**config.mk**
```make
export PLATFORM = ihp-sg13g2
export DESIGN_NAME = arith_unit_seq_flat
export DESIGN_NICKNAME = d
export VERILOG_FILES = /design/src/rtl/arith_unit_seq_if.sv /design/src/rtl/arith_unit_seq.sv /design/src/flat_wrapper.sv
export SDC_FILE = /design/constraint.sdc
export NUM_CORES = 1
export LEC_CHECK = 0
export ABC_AREA = 1
export BUFFER_PORTS_ARGS = -buffer_cell sg13g2_buf_4
export CORE_MARGIN = 18
export CORE_UTILIZATION = 35
export DETAILED_ROUTE_END_ITERATION = 8
export GPL_ROUTABILITY_DRIVEN = 0
export SLEW_MARGIN = 20
export SYNTH_ARGS = -nofsm -noshare
export SYNTH_HDL_FRONTEND = slang
export SYNTH_SLANG_ARGS = --single-unit
export TNS_END_PERCENT = 5
```
**constraint.sdc**
```tcl
create_clock -name clk -period 4.55 [get_ports clk]
set_clock_uncertainty 0.05 [all_clocks]
set_input_delay 0.455 -clock clk [delete_from_list [all_inputs] [get_ports clk]]
set_output_delay 0.455 -clock clk [all_outputs]
set_load 0.02 [all_outputs]
```
**src/rtl/arith_unit_seq_if.sv**
```systemverilog
// Operand/request and result/status bundle between the switch/button front end and arith_unit_seq.
// The master side drives the requests and the slave side (the unit) returns the results.
interface arith_unit_seq_if #(
    parameter int WIDTH = 4
);
    logic             enable;
    logic             start;
    logic [1:0]       op;
    logic [WIDTH-1:0] input_a;
    logic [WIDTH-1:0] input_b;
    logic [WIDTH-1:0] result;
    logic             carry;
    logic             busy;
    logic             done;
    logic [WIDTH-1:0] led;

    modport master (
        output enable, start, op, input_a, input_b,
        input  result, carry, busy, done, led
    );

    modport slave (
        input  enable, start, op, input_a, input_b,
        output result, carry, busy, done, led
    );
endinterface

```
**src/rtl/arith_unit_seq.sv**
```systemverilog
// Registered add/sub/accumulate/shift-add multiply unit feeding the LED bank.
// Latency: add/sub/acc done 1 cycle after start; multiply done WIDTH+1 cycles after start.
// Backpressure: none; start is ignored while busy or disabled, never queued.
module arith_unit_seq #(
    parameter int WIDTH = 4
) (
    input logic          clk,
    input logic          rst,
    arith_unit_seq_if.slave bus
);
    localparam int CW = (WIDTH > 2) ? $clog2(WIDTH) : 1;

    typedef enum logic {
        IDLE,
        MUL
    } state_t;

    state_t             state;
    logic [WIDTH-1:0]   a_q;
    logic [WIDTH-1:0]   b_q;
    logic [WIDTH-1:0]   result_q;
    logic               carry_q;
    logic               busy_q;
    logic               done_q;
    logic [CW-1:0]      cnt;
    logic [2*WIDTH-1:0] prod;
    logic [2*WIDTH-1:0] addend;
    logic [2*WIDTH-1:0] prod_nxt;
    logic [WIDTH:0]     sum;

    // One extra bit on the single-cycle ops: it is carry-out for add/acc and borrow for sub.
    always_comb begin
        sum = '0;
        case (bus.op)
            2'b00:   sum = {1'b0, bus.input_a} + {1'b0, bus.input_b};
            2'b01:   sum = {1'b0, bus.input_a} - {1'b0, bus.input_b};
            2'b11:   sum = {1'b0, result_q} + {1'b0, bus.input_a};
            default: sum = '0;
        endcase
    end

    always_comb begin
        addend   = '0;
        if (b_q[cnt]) begin
            addend = {{WIDTH{1'b0}}, a_q} << cnt;
        end
        prod_nxt = prod + addend;
    end

    always_ff @(posedge clk) begin
        if (rst) begin
            state    <= IDLE;
            a_q      <= '0;
            b_q      <= '0;
            result_q <= '0;
            carry_q  <= 1'b0;
            busy_q   <= 1'b0;
            done_q   <= 1'b0;
            cnt      <= '0;
            prod     <= '0;
        end else begin
            done_q <= 1'b0;
            case (state)
                IDLE: begin
                    if (bus.enable && bus.start) begin
                        if (bus.op == 2'b10) begin
                            a_q    <= bus.input_a;
                            b_q    <= bus.input_b;
                            prod   <= '0;
                            cnt    <= '0;
                            busy_q <= 1'b1;
                            state  <= MUL;
                        end else begin
                            result_q <= sum[WIDTH-1:0];
                            carry_q  <= sum[WIDTH];
                            done_q   <= 1'b1;
                        end
                    end
                end
                MUL: begin
                    if (!bus.enable) begin
                        // Abort: result/carry keep their pre-multiply values.
                        busy_q <= 1'b0;
                        state  <= IDLE;
                    end else begin
                        prod <= prod_nxt;
                        cnt  <= cnt + 1'b1;
                        if (cnt == CW'(WIDTH - 1)) begin
                            result_q <= prod_nxt[WIDTH-1:0];
                            carry_q  <= |prod_nxt[2*WIDTH-1:WIDTH];
                            done_q   <= 1'b1;
                            busy_q   <= 1'b0;
                            state    <= IDLE;
                        end
                    end
                end
                default: begin
                    busy_q <= 1'b0;
                    state  <= IDLE;
                end
            endcase
        end
    end

    assign bus.result = result_q;
    assign bus.carry  = carry_q;
    assign bus.busy   = busy_q;
    assign bus.done   = done_q;
    assign bus.led    = bus.enable ? result_q : '1;
endmodule

```
**src/flat_wrapper.sv**
```systemverilog
// flat-port wrapper written by rule: the top's interface ports become plain ports
module arith_unit_seq_flat 
#(
    parameter int WIDTH = 4
)
  (clk, rst, bus_enable, bus_start, bus_op, bus_input_a, bus_input_b, bus_result, bus_carry, bus_busy, bus_done, bus_led);
  arith_unit_seq_if #(.WIDTH(WIDTH)) bus_i ();
  input logic clk;
  input logic rst;
  input wire logic [$bits(bus_i.enable)-1:0] bus_enable;
  input wire logic [$bits(bus_i.start)-1:0] bus_start;
  input wire logic [$bits(bus_i.op)-1:0] bus_op;
  input wire logic [$bits(bus_i.input_a)-1:0] bus_input_a;
  input wire logic [$bits(bus_i.input_b)-1:0] bus_input_b;
  output wire logic [$bits(bus_i.result)-1:0] bus_result;
  output wire logic [$bits(bus_i.carry)-1:0] bus_carry;
  output wire logic [$bits(bus_i.busy)-1:0] bus_busy;
  output wire logic [$bits(bus_i.done)-1:0] bus_done;
  output wire logic [$bits(bus_i.led)-1:0] bus_led;
  assign bus_i.enable = bus_enable;
  assign bus_i.start = bus_start;
  assign bus_i.op = bus_op;
  assign bus_i.input_a = bus_input_a;
  assign bus_i.input_b = bus_input_b;
  assign bus_result = bus_i.result;
  assign bus_carry = bus_i.carry;
  assign bus_busy = bus_i.busy;
  assign bus_done = bus_i.done;
  assign bus_led = bus_i.led;
  arith_unit_seq #(.WIDTH(WIDTH)) u_core (.clk(clk), .rst(rst), .bus(bus_i));
endmodule
```
**ihp-sg13g2_excerpts/config.mk**
```make
# Excerpt of ihp-sg13g2/config.mk
# A value set with ?= is a default, which the design's own settings replace.
export DONT_USE_CELLS += \
sg13g2_lgcp_1 \
sg13g2_sighold \
sg13g2_slgcp_1 \
sg13g2_dfrbp_2
export CORE_MARGIN ?= 17.5
export PLACE_DENSITY ?= 0.65
export MIN_ROUTING_LAYER    ?= Metal2
export MAX_ROUTING_LAYER    ?= Metal5
```
**ihp-sg13g2_excerpts/tech.lef**
```lef
# Excerpt of ihp-sg13g2/lef/sg13g2_tech.lef
LAYER Metal2
  TYPE ROUTING ;
  DIRECTION VERTICAL ;
  PITCH 0.48 ;
  WIDTH 0.20 ;
END Metal2
LAYER Metal3
  TYPE ROUTING ;
  DIRECTION HORIZONTAL ;
  PITCH 0.42 ;
  WIDTH 0.20 ;
END Metal3
LAYER Metal4
  TYPE ROUTING ;
  DIRECTION VERTICAL ;
  PITCH 0.48 ;
  WIDTH 0.20 ;
END Metal4
LAYER Metal5
  TYPE ROUTING ;
  DIRECTION HORIZONTAL ;
  PITCH 0.42 ;
  WIDTH 0.20 ;
END Metal5
# Excerpt of ihp-sg13g2/lef/sg13g2_stdcell.lef
SITE CoreSite
  CLASS CORE ;
  SIZE 0.48 BY 3.78 ;
END CoreSite
```
**ihp-sg13g2_excerpts/setRC.tcl**
```tcl
# Excerpt of ihp-sg13g2/setRC.tcl
# kohm/um and pF/um, for estimates until the routed wires are extracted.
set_layer_rc -layer Metal2 -resistance 2.53519E-03 -capacitance 1.69121E-04
set_layer_rc -layer Metal3 -resistance 1.54329E-03 -capacitance 1.82832E-04
set_layer_rc -layer Metal4 -resistance 6.31424E-04 -capacitance 1.66454E-04
set_layer_rc -layer Metal5 -resistance 6.84051E-04 -capacitance 8.57431E-05
set_wire_rc -signal -resistance 2.07259E-03 -capacitance 1.73072E-04
set_wire_rc -clock -resistance 2.48603E-03 -capacitance 1.44812E-04
```
**ihp-sg13g2_excerpts/cells.lib**
```liberty
/* An excerpt, not the whole library; the values are those that the flow read. Cells: for some kinds
   of gate, the type with the most total area after synthesis of the first run. Some cells of the
   worst setup path after layout of the first run are included. Delay tables are given for some arcs
   of that path, cut to the rows and columns near its slews and loads. The other tables are samples,
   cut to their first index points. Other cells, attributes and tables are omitted. */
/* ihp-sg13g2/lib/sg13g2_stdcell_typ_1p20V_25C.lib */
library (sg13g2_stdcell_typ_1p20V_25C) {
  delay_model : table_lookup;
  capacitive_load_unit (1,pf);
  leakage_power_unit : "1pW";
  time_unit : "1ns";
  voltage_unit : "1V";
  input_threshold_pct_fall : 50;
  input_threshold_pct_rise : 50;
  nom_temperature : 25;
  nom_voltage : 1.2;
  output_threshold_pct_fall : 50;
  output_threshold_pct_rise : 50;
  slew_lower_threshold_pct_fall : 20;
  slew_lower_threshold_pct_rise : 20;
  slew_upper_threshold_pct_fall : 80;
  slew_upper_threshold_pct_rise : 80;
  operating_conditions (sg13g2_stdcell_typ_1p20V_25C) {
    process : 1;
    temperature : 25;
    voltage : 1.2;
  }
  power_lut_template (POWER_7x7ds1) {
    variable_1 : input_transition_time;
    variable_2 : total_output_net_capacitance;
  }
  lu_table_template (TIMING_DELAY_7x7ds1) {
    variable_1 : input_net_transition;
    variable_2 : total_output_net_capacitance;
  }
  power_lut_template (passive_POWER_7x1ds1) {
    variable_1 : input_transition_time;
  }
  cell (sg13g2_a21oi_1) {
    area : 9.072;
    cell_leakage_power : 114.477;
    pin (Y) {
      direction : "output";
      function : "!((A1*A2)+B1)";
      timing () {
        related_pin : "A2";
        timing_sense : negative_unate;
        timing_type : combinational;
        cell_fall (TIMING_DELAY_7x7ds1) {
          index_1 ("0.0186, 0.0966, 0.174");
          index_2 ("0.001, 0.0234, 0.039");
          values ( \
            "0.0437264, 0.138243, 0.202253", \
            "0.0725252, 0.175583, 0.240124", \
            "0.0914559, 0.207923, 0.275062" \
          );
        }
      }
      internal_power () {
        related_pin : "B1";
        rise_power (POWER_7x7ds1) {
          index_1 ("0.0186, 0.0966, 0.174");
          index_2 ("0.001, 0.0234");
          values ( \
            "0.00220478, 0.00264468", \
            "0.00214634, 0.00240001", \
            "0.00229774, 0.00232475" \
          );
        }
      }
    }
    pin (A1) {
      direction : "input";
      capacitance : 0.00301392;
    }
    pin (A2) {
      direction : "input";
      capacitance : 0.00304949;
    }
    pin (B1) {
      direction : "input";
      capacitance : 0.00287829;
    }
  }
  cell (sg13g2_buf_1) {
    area : 7.2576;
    pin (X) {
      direction : "output";
      function : "A";
      timing () {
        related_pin : "A";
        timing_sense : positive_unate;
        timing_type : combinational;
        cell_rise (TIMING_DELAY_7x7ds1) {
          index_1 ("0.0966, 0.174");
          index_2 ("0.0234, 0.039, 0.0648");
          values ( \
            "0.149228, 0.192875, 0.26469", \
            "0.170779, 0.214343, 0.286279" \
          );
        }
      }
    }
    pin (A) {
      direction : "input";
      capacitance : 0.00226339;
    }
  }
  cell (sg13g2_dfrbpq_1) {
    area : 48.9888;
    cell_leakage_power : 510.516;
    pin (Q) {
      direction : "output";
      function : "IQ";
      timing () {
        related_pin : "CLK";
        timing_sense : non_unate;
        timing_type : rising_edge;
        cell_rise (TIMING_DELAY_7x7ds1) {
          index_1 ("0.0186, 0.0966, 0.174");
          index_2 ("0.0234, 0.039");
          values ( \
            "0.221556, 0.264872", \
            "0.259702, 0.303134", \
            "0.28525, 0.328671" \
          );
        }
      }
    }
    pin (CLK) {
      direction : "input";
      capacitance : 0.00276968;
      internal_power () {
        rise_power (passive_POWER_7x1ds1) {
          index_1 ("0.0186, 0.0966");
          values ( \
            "0.0110468, 0.0106605" \
          );
        }
      }
    }
    pin (D) {
      direction : "input";
      capacitance : 0.00141962;
    }
    pin (RESET_B) {
      direction : "input";
      capacitance : 0.00508666;
    }
    ff (IQ,IQN) {
      clear : "RESET_B'";
      clocked_on : "CLK";
      next_state : "D";
    }
  }
  cell (sg13g2_inv_2) {
    area : 7.2576;
    pin (Y) {
      direction : "output";
      function : "!(A)";
      timing () {
        related_pin : "A";
        timing_sense : negative_unate;
        timing_type : combinational;
        cell_fall (TIMING_DELAY_7x7ds1) {
          index_1 ("0.0186, 0.0966");
          index_2 ("0.001, 0.0468");
          values ( \
            "0.0173028, 0.0716669", \
            "0.0342181, 0.117249" \
          );
        }
      }
    }
    pin (A) {
      direction : "input";
      capacitance : 0.00567488;
    }
  }
  cell (sg13g2_nand2_1) {
    area : 7.2576;
    cell_leakage_power : 81.2456;
    pin (Y) {
      direction : "output";
      function : "!(A*B)";
      timing () {
        related_pin : "B";
        timing_sense : negative_unate;
        timing_type : combinational;
        cell_fall (TIMING_DELAY_7x7ds1) {
          index_1 ("0.0186, 0.0966, 0.174");
          index_2 ("0.001, 0.0234");
          values ( \
            "0.0350609, 0.128175", \
            "0.0596944, 0.16506", \
            "0.0739712, 0.196359" \
          );
        }
      }
    }
    pin (A) {
      direction : "input";
      capacitance : 0.00288593;
    }
    pin (B) {
      direction : "input";
      capacitance : 0.00297812;
    }
  }
  cell (sg13g2_nor2_1) {
    area : 7.2576;
    pin (Y) {
      direction : "output";
      function : "!(A+B)";
      timing () {
        related_pin : "B";
        timing_sense : negative_unate;
        timing_type : combinational;
        cell_rise (TIMING_DELAY_7x7ds1) {
          index_1 ("0.0186, 0.0966, 0.174");
          index_2 ("0.001, 0.0234, 0.039");
          values ( \
            "0.0354437, 0.167884, 0.257977", \
            "0.0583183, 0.203188, 0.293381", \
            "0.0706742, 0.236449, 0.327929" \
          );
        }
      }
    }
    pin (A) {
      direction : "input";
      capacitance : 0.00304068;
    }
    pin (B) {
      direction : "input";
      capacitance : 0.00291906;
    }
  }
  cell (sg13g2_o21ai_1) {
    area : 9.072;
    cell_leakage_power : 126.64;
    pin (Y) {
      direction : "output";
      function : "!((A1+A2)*B1)";
    }
    pin (A1) {
      direction : "input";
      capacitance : 0.00337155;
    }
    pin (A2) {
      direction : "input";
      capacitance : 0.0033406;
    }
    pin (B1) {
      direction : "input";
      capacitance : 0.00320963;
    }
  }
}
```
The excerpt's cells in the synthesized netlist of the first run

Cells by type:

| library cell                  | number | area (sq um) |
|---|---|---|
| dfrbpq_1                      | 26     | 1273.7 |
| a21oi_1                       | 41     | 372.0 |
| nand2_1                       | 40     | 290.3 |
| o21ai_1                       | 31     | 281.2 |
| nor2_1                        | 16     | 116.1 |
| buf_1                         | 4      | 29.0 |
| inv_2                         | 3      | 21.8 |
| types not in the excerpt (17) | 89     | 781.9 |
| all cells                     | 250    | 3166.0 |

Worst setup path after layout of the first run, arc by arc

Loads are pin plus wire capacitance. Wire resistance can move a delay away from a plain table lookup.

Path type: register -> register
Clock arrival at the launching flip-flop: 0.1948 ns

Arcs:

| library cell | pins     | edges        | input wire delay (ns) | slew at the input (ns) | fanout | load capacitance (pF) | arc delay (ns) | output arrival (ns) |
|---|---|---|---|---|---|---|---|---|
| dfrbpq_1     | CLK -> Q | rise -> rise | 0.0000                | 0.0494                 | 6      | 0.0324                | 0.2613         | 0.4561 |
| buf_1        | A -> X   | rise -> rise | 0.0006                | 0.1369                 | 7      | 0.0274                | 0.1716         | 0.6284 |
| a21oi_1      | A2 -> Y  | rise -> fall | 0.0001                | 0.1182                 | 2      | 0.0069                | 0.1060         | 0.7344 |
| nand2_1      | A -> Y   | fall -> rise | 0.0000                | 0.0673                 | 2      | 0.0128                | 0.0766         | 0.8110 |
| inv_2        | A -> Y   | rise -> fall | 0.0001                | 0.0678                 | 4      | 0.0150                | 0.0501         | 0.8613 |
| nand2_1      | A -> Y   | fall -> rise | 0.0000                | 0.0364                 | 1      | 0.0038                | 0.0361         | 0.8974 |
| nand2_1      | B -> Y   | rise -> fall | 0.0000                | 0.0332                 | 2      | 0.0156                | 0.1019         | 0.9994 |
| nor2_1       | B -> Y   | fall -> rise | 0.0003                | 0.1000                 | 2      | 0.0083                | 0.1064         | 1.1060 |
| o21ai_1      | A1 -> Y  | rise -> fall | 0.0001                | 0.0952                 | 3      | 0.0129                | 0.1276         | 1.2337 |
| nand2_1      | A -> Y   | fall -> rise | 0.0001                | 0.0962                 | 1      | 0.0079                | 0.0701         | 1.3040 |
| nand2_2      | A -> Y   | rise -> fall | 0.0001                | 0.0591                 | 3      | 0.0145                | 0.0714         | 1.3755 |
| nand2_2      | A -> Y   | fall -> rise | 0.0001                | 0.0592                 | 1      | 0.0068                | 0.0400         | 1.4156 |
| nand2_2      | A -> Y   | rise -> fall | 0.0001                | 0.0437                 | 2      | 0.0102                | 0.0561         | 1.4718 |
| nand2_2      | A -> Y   | fall -> rise | 0.0001                | 0.0451                 | 3      | 0.0140                | 0.0478         | 1.5197 |
| nand2_1      | A -> Y   | rise -> fall | 0.0000                | 0.0453                 | 1      | 0.0043                | 0.0527         | 1.5725 |
| nor2_1       | B -> Y   | fall -> rise | 0.0000                | 0.0531                 | 2      | 0.0134                | 0.1220         | 1.6945 |
| nor2_1       | A -> Y   | rise -> fall | 0.0001                | 0.1282                 | 1      | 0.0043                | 0.0694         | 1.7640 |
| and2_1       | B -> X   | fall -> fall | 0.0000                | 0.0439                 | 1      | 0.0048                | 0.0826         | 1.8467 |
| a21oi_1      | A2 -> Y  | fall -> rise | 0.0000                | 0.0282                 | 1      | 0.0021                | 0.0648         | 1.9115 |

Arrival time: 1.9115 ns
Data required time: 4.5735 ns
Slack: 2.6620 ns

==> results of run 1 <==
## metal layers
metal	wire (um)	track usage [%]
Metal5	0	0
Metal4	125	0.0821
Metal3	2590	8.03
Metal2	3320	12.6
## through the flow
step           hold WS, ps  total power, mW  utilization, %
2_1_floorplan          219            0.363               -
3_3_place_gp           236            0.388            43.1
3_5_place_dp           242            0.389            43.1
4_1_cts                259            0.482            44.0
5_1_grt                272            0.498            44.0
6_report               254            0.478            44.0
## kinds of logic after synthesis
group / after synthesis
xor gates and xnor gates: 5
other: 1
DFF: 26
and+or+nand+nor: 98
AOI/OAI and AO/OA: 79
buffers and inverters: 41
## sequential cells by signal, summed over array words and instances, names as in the netlist
register	count
u_core.bus.done	1
u_core.b_q	4
u_core.state	1
u_core.bus.carry	1
u_core.cnt	2
u_core.bus.result	4
u_core.prod	8
u_core.bus.busy	1
u_core.a_q	4
## final cells by class
cell class | count | area (um2)
Timing Repair Buffer | 31 | 399
Tie cell | 26 | 189
Clock buffer | 5 | 72.6
Clock inverter | 2 | 10.9
Inverter | 36 | 201
Fill cell | 555 | 4800
Multi-Input combinational cell | 182 | 1630
Sequential cell | 26 | 1270
## placed cells by master, fill, tap and decap left out, drive strengths merged
cell / Yosys / final
buf: 5 / 36
xnor2: 2 / 2
nand2: 48 / 48
nand3b: 3 / 3
nand3: 15 / 15
nor2: 16 / 16
tiehi: 1 / 26
dfrbpq: 26 / 26
and2: 3 / 3
a21oi: 43 / 43
inv: 36 / 38
or2: 1 / 1
a22oi: 3 / 3
nand2b: 6 / 6
xor2: 3 / 3
a221oi: 2 / 2
nor3: 3 / 3
nand4: 1 / 1
o21ai: 31 / 31
nor2b: 2 / 2
## worst reg2reg max path, stage by stage (launching register included)
cell and delay, ps:
dfrbpq_1 260, buf_1 170, a21oi_1 110, nand2_1 80
inv_2 50, nand2_1 40, nand2_1 100, nor2_1 110
o21ai_1 130, nand2_1 70, nand2_2 70, nand2_2 40
nand2_2 60, nand2_2 50, nand2_1 50, nor2_1 120
nor2_1 70, and2_1 80, a21oi_1 60
## power groups by stage
stage | clock network [mW] | registers, mW | logic, mW
2_1_floorplan | 0 | 0.329 | 0.0342
6_report | 0.0941 | 0.324 | 0.0605
3_3_place_gp | 0 | 0.328 | 0.0600
3_5_place_dp | 0 | 0.328 | 0.0601
4_1_cts | 0.0981 | 0.324 | 0.0605
5_1_grt | 0.106 | 0.324 | 0.0682
## path summary, 6_finish.rpt
path                                                 start                            end  depth (start not counted)
worst min-delay path            u_core.b_q[2]$_SDFFE_PP0P_     u_core.b_q[2]$_SDFFE_PP0P_                          2
worst max-delay path            u_core.cnt[0]$_SDFFE_PP0P_  u_core.bus.carry$_SDFFE_PP0P_                         18
worst min register to register  u_core.b_q[2]$_SDFFE_PP0P_     u_core.b_q[2]$_SDFFE_PP0P_                          2
worst max register to register  u_core.cnt[0]$_SDFFE_PP0P_  u_core.bus.carry$_SDFFE_PP0P_                         18
==> run_results.csv, run 1 <==
group,metric,value,unit
logic_synthesis,ys_ff_latch,26,
sta,worst_slack,2660,ps
critical_path,critPathMostFrequentCell,"nand2_1",
layout,drive_above_1_share,13.6,%
pwr,swShare,19.1,%
pwr,share_clk_of_total_power,19.7,%
placement,port_buffers,24,
logic_synthesis,synth_top_cell_by_area,"dfrbpq_1",
logic_synthesis,ys_seq_area_share,40.2,%
layout,n_antenna_cell,0,
critical_path,start_kind,"register",
floorplanning,fp.dieH,131,um
status,status,"completed",
logic_synthesis,synth_top_area_share,40.2,%
sta,post-route-period-util,41.5,%
critical_path,max_stage_delay,260,ps
floorplanning,core_area,8580,um2
detailed_routing,final_antenna_net_count,0,
floorplanning,n_tap_cell,0,
layout,layout.cells.non_filler,308,
logic_synthesis,yosysWarningCount,1,
clock_tree,htreeDepth,2,
critical_path,cp_max_fo,7,
sta,setup-violations-final,0,
detailed_routing,wl,6.04,mm
sta,drv_fanout,0,
sta,setup_tns,0,ps
sta,rsz0062_at_grt,"no",
pwr,p_comb_share,12.6,%
logic_synthesis,synth_comb_area_leader,"simple AND/OR/NAND/NOR gates",
global_route,grt_pass1_wl,10.0,mm
global_route,first_global_vias,1757,
detailed_routing,drtPass1Iterations,4,
detailed_routing,first_iter_violations,84,
logic_synthesis,synth.area.mux_share,0,%
clock_tree,cts_made_buffers,5,
logic_synthesis,synth_cell_types,24,
placement,place_hpwl,4.97,mm
clock_tree,clk_pin_slew,50,ps
clock_tree,clkLatencyLatePin,200,ps
floorplanning,floorplan.initialDensity,36.9,%
logic_synthesis,yosysMostFrequentCell,"a21oi_1",
detailed_routing,drc,0,
critical_path,critPathSlowestCell,"dfrbpq_1",
detailed_routing,via_per_inst,5.47,
logic_synthesis,synth_compound_area_share,23.5,%
sta,slew-limit-headroom,82.7,%
critical_path,worst-path-buf-inv,2,
logic_synthesis,netlist_area,3170,um2
floorplanning,dieWidth,131,um
critical_path,cp_cell_sequence,"buf_1 > a21oi_1 > nand2_1 > inv_2 > nand2_1 > nand2_1 > nor2_1 > o21ai_1 > nand2_1 > nand2_2 > nand2_2 > nand2_2 > nand2_2 > nand2_1 > nor2_1 > nor2_1 > and2_1 > a21oi_1",
critical_path,reg2reg_setup_slack,2660,ps
pwr,cellLeakagePower,312,nW
clock_tree,cts_tree,"built",
global_route,grt_max_degree,9,
logic_synthesis,syn_inst,250,
logic_synthesis,synth.area.top_cells,"dfrbpq_1 40%, a21oi_1 12%, nand2_1 9.2%",
logic_synthesis,synth_xor_area_share,2.29,%
clock_tree,ctsResizeCount,0,
pwr,p_sw,0.0916,mW
logic_synthesis,ys.flop_type,"dfrbpq_1",
logic_synthesis,yosys-top-cells-count,"41 x a21oi_1, 40 x nand2_1, 33 x inv_1",
sta,fin_crit,1890,ps
clock_tree,clock_sinks,26,
clock_tree,clk_path_buf_depth,2,
placement,dp_slack,2630,ps
layout,fin_area,3780,um2
floorplanning,num_rows,24,
logic_synthesis,synthSimpleGateAreaFrac,25.7,%
clock_tree,cts_hold_buf,0,
global_route,antenna_found_initial,0,
global_route,grtUsageTotal,5.04,%
critical_path,criticalPathCategory,"register to register",
pwr,power_density,127,nW/um2
sta,tightest_slew,434,ps
layout,nets,322,
pwr,seqPwrFrac,67.7,%
critical_path,crit_required,4570,ps
min_path,hold_class,"register to register",
placement,placed_area,3690,um2
sta,fmax,0.530,GHz
job,maxCapViolCount,0,
floorplanning,dieArea,17200,um2
critical_path,worstPathArrival,1910,ps
clock_tree,postCtsSetupRepairBufs,0,
floorplanning,io_pins,25,
pwr,intPower,0.387,mW
detailed_routing,vias,1686,
critical_path,path_delay_family,"simple AND/OR/NAND/NOR gates",
critical_path,critPathCaptureType,"register",
placement,dp_cells,301,
logic_synthesis,syn_avg_cell_area,12.7,um2
clock_tree,root_buffer,"buf_4",
pwr,ir_drop,0.767,mV
sta,drv_slew,0,
sta,finalHoldViolCount,0,
layout,syn2layout_area_growth,19.3,%
global_route,gr-total-overflow,0,
detailed_routing,route.detailed.wl_per_inst,19.6,um
Power figures use the tool's default switching activity.
==> run 2, diff against run 1 <==
- clock period: 4.55 -> 1.6 ns (I/O delays scaled with it)
==> run_results.csv, run 2 (synthesis gave the netlist of run 1 again) <==
group,metric,value,unit
clock_tree,cts_hold_buf,0,
pwr,p_comb_share,13.4,%
pwr,cellLeakagePower,301,nW
layout,layout.cells.non_filler,329,
sta,rsz0062_at_grt,"yes",
critical_path,startpoint,"u_core.cnt[0]$_SDFFE_PP0P_",
status,status,"complete, but fails checks",
floorplanning,fp.dieH,131,um
floorplanning,floorplan.initialDensity,36.9,%
layout,n_antenna_cell,0,
critical_path,worstPathArrival,1660,ps
sta,slew-limit-headroom,91.0,%
detailed_routing,wl_metal4,184,um
clock_tree,root_buffer,"buf_4",
placement,place_hpwl,5.10,mm
sta,setup_tns,-84.3,ps
global_route,gr-total-overflow,0,
pwr,intPower,1.11,mW
pwr,p_sw,0.264,mW
floorplanning,dieArea,17200,um2
critical_path,timing.rr.start,"u_core.cnt[0]$_SDFFE_PP0P_",
detailed_routing,drc,0,
layout,drive_above_1_share,16.4,%
detailed_routing,vias,1803,
critical_path,path_delay_family,"simple AND/OR/NAND/NOR gates",
floorplanning,n_tap_cell,0,
sta,drv_slew,0,
pwr,p_total,1.37,mW
min_path,hold_class,"primary input to register",
layout,final_common_cell,"a21oi_1",
clock_tree,clk_path_buf_depth,2,
min_path,worstHoldStart,"rst",
clock_tree,clkLatencyLatePin,200,ps
pwr,share_clk_of_total_power,19.4,%
layout,nets,343,
sta,finalHoldViolCount,0,
global_route,grt_pass1_wl,10.3,mm
sta,drv_fanout,0,
critical_path,critPathCaptureType,"register",
sta,post-route-period-util,102,%
clock_tree,clk_pin_slew,50,ps
floorplanning,core_area,8580,um2
placement,port_buffers,24,
sta,tightest_slew,224,ps
critical_path,critPathMostFrequentCell,"nand2_2",
status,violations,"setup timing",
detailed_routing,wl_metal3,2.72,mm
sta,fmax,0.612,GHz
critical_path,critPathSlowestCell,"dfrbpq_2",
critical_path,max_stage_delay,220,ps
sta,setup-violations-final,3,
floorplanning,dieWidth,131,um
critical_path,cp_max_fo,5,
layout,syn2layout_area_growth,25.6,%
detailed_routing,final_antenna_net_count,0,
pwr,ir_drop,3.18,mV
layout,num-fill-cells,546,
floorplanning,num_rows,24,
pwr,seqPwrFrac,67.3,%
global_route,antenna_found_initial,0,
layout,final_cell_mix,"40 x a21oi_1, 38 x nand2_1, 34 x inv_1, 31 x o21ai_1, 31 x buf_4",
global_route,grtUsageTotal,5.26,%
critical_path,cp_cell_sequence,"inv_2 > nand2_1 > nand2_2 > nand3_1 > buf_4 > nor2_2 > a21oi_2 > o21ai_1 > nand2_1 > nand2_2 > nand2_2 > nand2_2 > nand2_2 > nand2_2 > nand2_2 > nand3_1 > nand3_1 > a21oi_1",
detailed_routing,first_iter_violations,59,
critical_path,criticalPathCategory,"register to register",
layout,top_register,"u_core.prod",
detailed_routing,drtPass1Iterations,4,
critical_path,start_kind,"register",
clock_tree,clock_sinks,26,
layout,largest_reg_flops,8,
pwr,power_density,345,nW/um2
global_route,grt_max_degree,9,
floorplanning,io_pins,25,
job,maxCapViolCount,0,
critical_path,worst-path-buf-inv,2,
placement,dp_cells,317,
critical_path,crit_required,1630,ps
detailed_routing,route.detailed.wl_per_inst,19.3,um
clock_tree,htreeDepth,2,
sta,fin_crit,1630,ps
sta,worst_slack,-34.5,ps
detailed_routing,wl,6.33,mm
detailed_routing,via_per_inst,5.48,
clock_tree,cts_made_buffers,5,
global_route,first_global_vias,1752,
clock_tree,cts_tree,"built",
detailed_routing,wl_metal2,3.41,mm
pwr,swShare,19.3,%
## run 2: cell count changes in the layout (fill, tap and decap cells not counted), moves of 2 or more
| cell | delta |
|---|---|
| buf_4 | +2 |
| nand2_2 | +2 |
| nand2_1 | -2 |
| nor2_2 | +4 |
| nor2_1 | -4 |
| buf_1 | +18 |
## run 2: cell type report
class / instances / area (um2) / area share [%]
clock buffers: 5 / 72.6 / 1.82
clock inverters: 2 / 10.9 / 0.274
inverters: 36 / 203 / 5.11
multi-input cells: 182 / 1660 / 41.7
flip-flops and latches: 26 / 1280 / 32.1
tie cells: 26 / 189 / 4.74
repair buffers: 52 / 568 / 14.3
## run 2: routing by layer
metal	GRT usage, %	share of wire (%)	up-vias
Metal3	8.58	43	39
Metal2	12.9	54	777
Metal5	0	0.32	-
Metal4	0.0547	2.9	2
Metal1	-	-	985
## run 2: worst paths after layout
check | slack [ps] | endpoint | depth (start not counted)
worst min-delay path | 70 | u_core.state$_SDFF_PP0_ | 2
worst max register to register | -30 | u_core.prod[7]$_SDFFE_PP0P_ | 18
worst min register to register | 260 | u_core.b_q[2]$_SDFFE_PP0P_ | 2
worst max-delay path | -30 | u_core.prod[7]$_SDFFE_PP0P_ | 18
## run 2: through the flow
stage / area, um2 / utilization, % / hold WS (ps) / worst slack (ps)
floorplan: 3350 / - / 163 / 120
global placement: 3810 / 44.4 / 243 / -4.50
detailed placement: 3810 / 44.4 / 244 / -59.3
CTS: 3950 / 46.1 / 57.1 / 1.23
global route: 3980 / 46.4 / 58.5 / -208
finish: 3980 / 46.4 / 68.2 / -34.5
## run 2: power by group through the flow
stage | Clock, mW | Combinational, mW | Sequential (mW)
3_3_place_gp | 0 | 0.179 | 0.934
2_1_floorplan | 0 | 0.0971 | 0.936
4_1_cts | 0.281 | 0.182 | 0.921
5_1_grt | 0.300 | 0.205 | 0.923
6_report | 0.265 | 0.183 | 0.922
3_5_place_dp | 0 | 0.180 | 0.934
## run 2: what timing repair did
action                                  CTS  global route
pin swaps                                 4             6
resized for setup                         5             5
endpoints found under the hold margin     0             0
setup buffers                             4             1
endpoints found under the setup margin    3             6
==> run 3, diff against run 2 <==
- clock period: 1.6 -> 1.7 ns (I/O delays scaled with it)
==> run_results.csv, run 3 (synthesis gave the netlist of run 1 again) <==
group,metric,value,unit
placement,place_hpwl,5.19,mm
critical_path,cp_max_fo,8,
sta,post-route-period-util,95.7,%
sta,slew-limit-headroom,90.9,%
layout,layout.cells.non_filler,314,
placement,dp_slack,24.5,ps
floorplanning,core_area,8580,um2
clock_tree,cts_tree,"built",
critical_path,worstPathArrival,1650,ps
sta,fin_crit,1630,ps
critical_path,critPathCaptureType,"register",
layout,num-fill-cells,546,
placement,port_buffers,24,
sta,fmax,0.615,GHz
global_route,antenna_found_initial,0,
sta,drv_slew,0,
sta,setup-violations-final,0,
floorplanning,n_tap_cell,0,
detailed_routing,wl_metal4,164,um
sta,finalHoldViolCount,0,
detailed_routing,wl_metal2,3.41,mm
detailed_routing,drtPass1Iterations,4,
critical_path,cp_cell_sequence,"buf_8 > a21oi_2 > nand3_1 > nor2_2 > a21oi_2 > o21ai_1 > nand2_1 > nand2_2 > nand2_2 > nand2_2 > nand2_2 > nand2_2 > nand2_2 > nand3_1 > nand3_1 > a21oi_1",
clock_tree,clk_path_buf_depth,2,
pwr,ir_drop,7.71,mV
sta,worst_slack,73.7,ps
clock_tree,clock_sinks,26,
layout,multiInputGateArea,1650,um2
sta,rsz0062_at_grt,"yes",
detailed_routing,route.detailed.wl_per_inst,20.0,um
detailed_routing,via_per_inst,5.49,
layout,syn2layout_area_growth,21.9,%
status,status,"completed",
floorplanning,dieArea,17200,um2
layout,regArea,1280,um2
detailed_routing,wl,6.28,mm
pwr,cellLeakagePower,307,nW
sta,drv_fanout,0,
critical_path,criticalPathCategory,"register to register",
layout,top_register,"u_core.prod",
clock_tree,clk_pin_slew,50,ps
floorplanning,fp.dieH,131,um
clock_tree,root_buffer,"buf_4",
clock_tree,cts_made_buffers,5,
layout,nets,328,
min_path,hold_class,"primary input to register",
critical_path,critPathMostFrequentCell,"nand2_2",
floorplanning,io_pins,25,
layout,final_cell_mix,"40 x a21oi_1, 38 x nand2_1, 35 x inv_1, 31 x o21ai_1, 29 x buf_4",
floorplanning,floorplan.initialDensity,36.9,%
clock_tree,clkLatencyLatePin,200,ps
layout,largest_reg_flops,8,
pwr,power_density,335,nW/um2
detailed_routing,wl_metal3,2.71,mm
sta,tightest_slew,228,ps
floorplanning,dieWidth,131,um
detailed_routing,vias,1724,
layout,n_antenna_cell,0,
critical_path,start_kind,"register",
layout,drive_above_1_share,15.6,%
global_route,first_global_vias,1798,
critical_path,critPathSlowestCell,"dfrbpq_2",
clock_tree,cts_hold_buf,0,
detailed_routing,highest_layer,"Metal4",
global_route,grt_max_degree,9,
global_route,grt_pass1_wl,10.4,mm
detailed_routing,drc,0,
placement,dp_cells,304,
detailed_routing,final_antenna_net_count,0,
critical_path,crit_required,1720,ps
global_route,gr-total-overflow,0,
global_route,grtUsageTotal,5.35,%
critical_path,max_stage_delay,220,ps
layout,final_common_cell,"a21oi_1",
clock_tree,htreeDepth,2,
detailed_routing,first_iter_violations,101,
floorplanning,num_rows,24,
job,maxCapViolCount,0,
[run 3: changes by cell type in the layout (fill, tap and decap cells not counted)]
cell	previous run	this run
buf_1	25	12
buf_2	1	0
buf_4	31	29
buf_8	0	1
inv_1	34	35
inv_2	4	3
nor2_1	12	14
nor2_2	4	2
[run 3: stage by stage]
| step | util [%] | setup TNS (ps) | power (mW) | hold WS [ps] | instance area (um2) |
|---|---|---|---|---|---|
| 5_1_grt | 45.0 | -107 | 1.35 | 61.9 | 3860 |
| 2_1_floorplan | - | 0 | 0.972 | 173 | 3350 |
| 3_3_place_gp | 43.5 | 0 | 1.04 | 246 | 3730 |
| 6_report | 45.0 | 0 | 1.29 | 83.9 | 3860 |
| 3_5_place_dp | 43.5 | 0 | 1.04 | 256 | 3730 |
| 4_1_cts | 44.6 | 0 | 1.30 | 73.2 | 3820 |
[run 3: worst max-delay path, delay by kind of cell, from the launching register on]
kind / cells / cell delay (ps)
DFF: 1 / 220
and+or+nand+nor: 11 / 800
buffers and inverters: 1 / 90
AOI/OAI and AO/OA: 4 / 340
[run 3: power breakdown]
| part | internal, mW | switching (mW) |
|---|---|---|
| sequential | 0.855 | 0.0118 |
| clock | 0.113 | 0.145 |
| combinational | 0.0694 | 0.0970 |
[run 3: timing repair]
item | CTS | global route
endpoints found under the setup margin | 1 | 5
setup buffers | 1 | 2
pin swaps | 2 | 3
resized for setup | 0 | 6
[run 3: final cells by class]
type	instances	area share, %
multi-input combinational	182	42.8
sequential	26	33.1
timing repair buffer	37	11.9
inverter	36	5.22
tie	26	4.89
clock buffer	5	1.88
clock inverter	2	0.282
[run 3: final timing paths]
check                                             startpoint                            to  slack (ps)  depth (start not counted)
worst max-delay path              u_core.cnt[0]$_SDFFE_PP0P_   u_core.prod[7]$_SDFFE_PP0P_          70                         16
worst max register to register    u_core.cnt[0]$_SDFFE_PP0P_   u_core.prod[7]$_SDFFE_PP0P_          70                         16
worst min register to register  u_core.bus.busy$_SDFFE_PP0P_  u_core.bus.busy$_SDFFE_PP0P_         260                          2
worst min-delay path                                     rst       u_core.state$_SDFF_PP0_          80                          2
[run 3: metal layers]
| layer | track usage [%] | vias to the layer above |
|---|---|---|
| Metal1 | - | 949 |
| Metal2 | 13.7 | 751 |
| Metal3 | 8.38 | 24 |
| Metal4 | 0 | 0 |
| Metal5 | 0 | - |
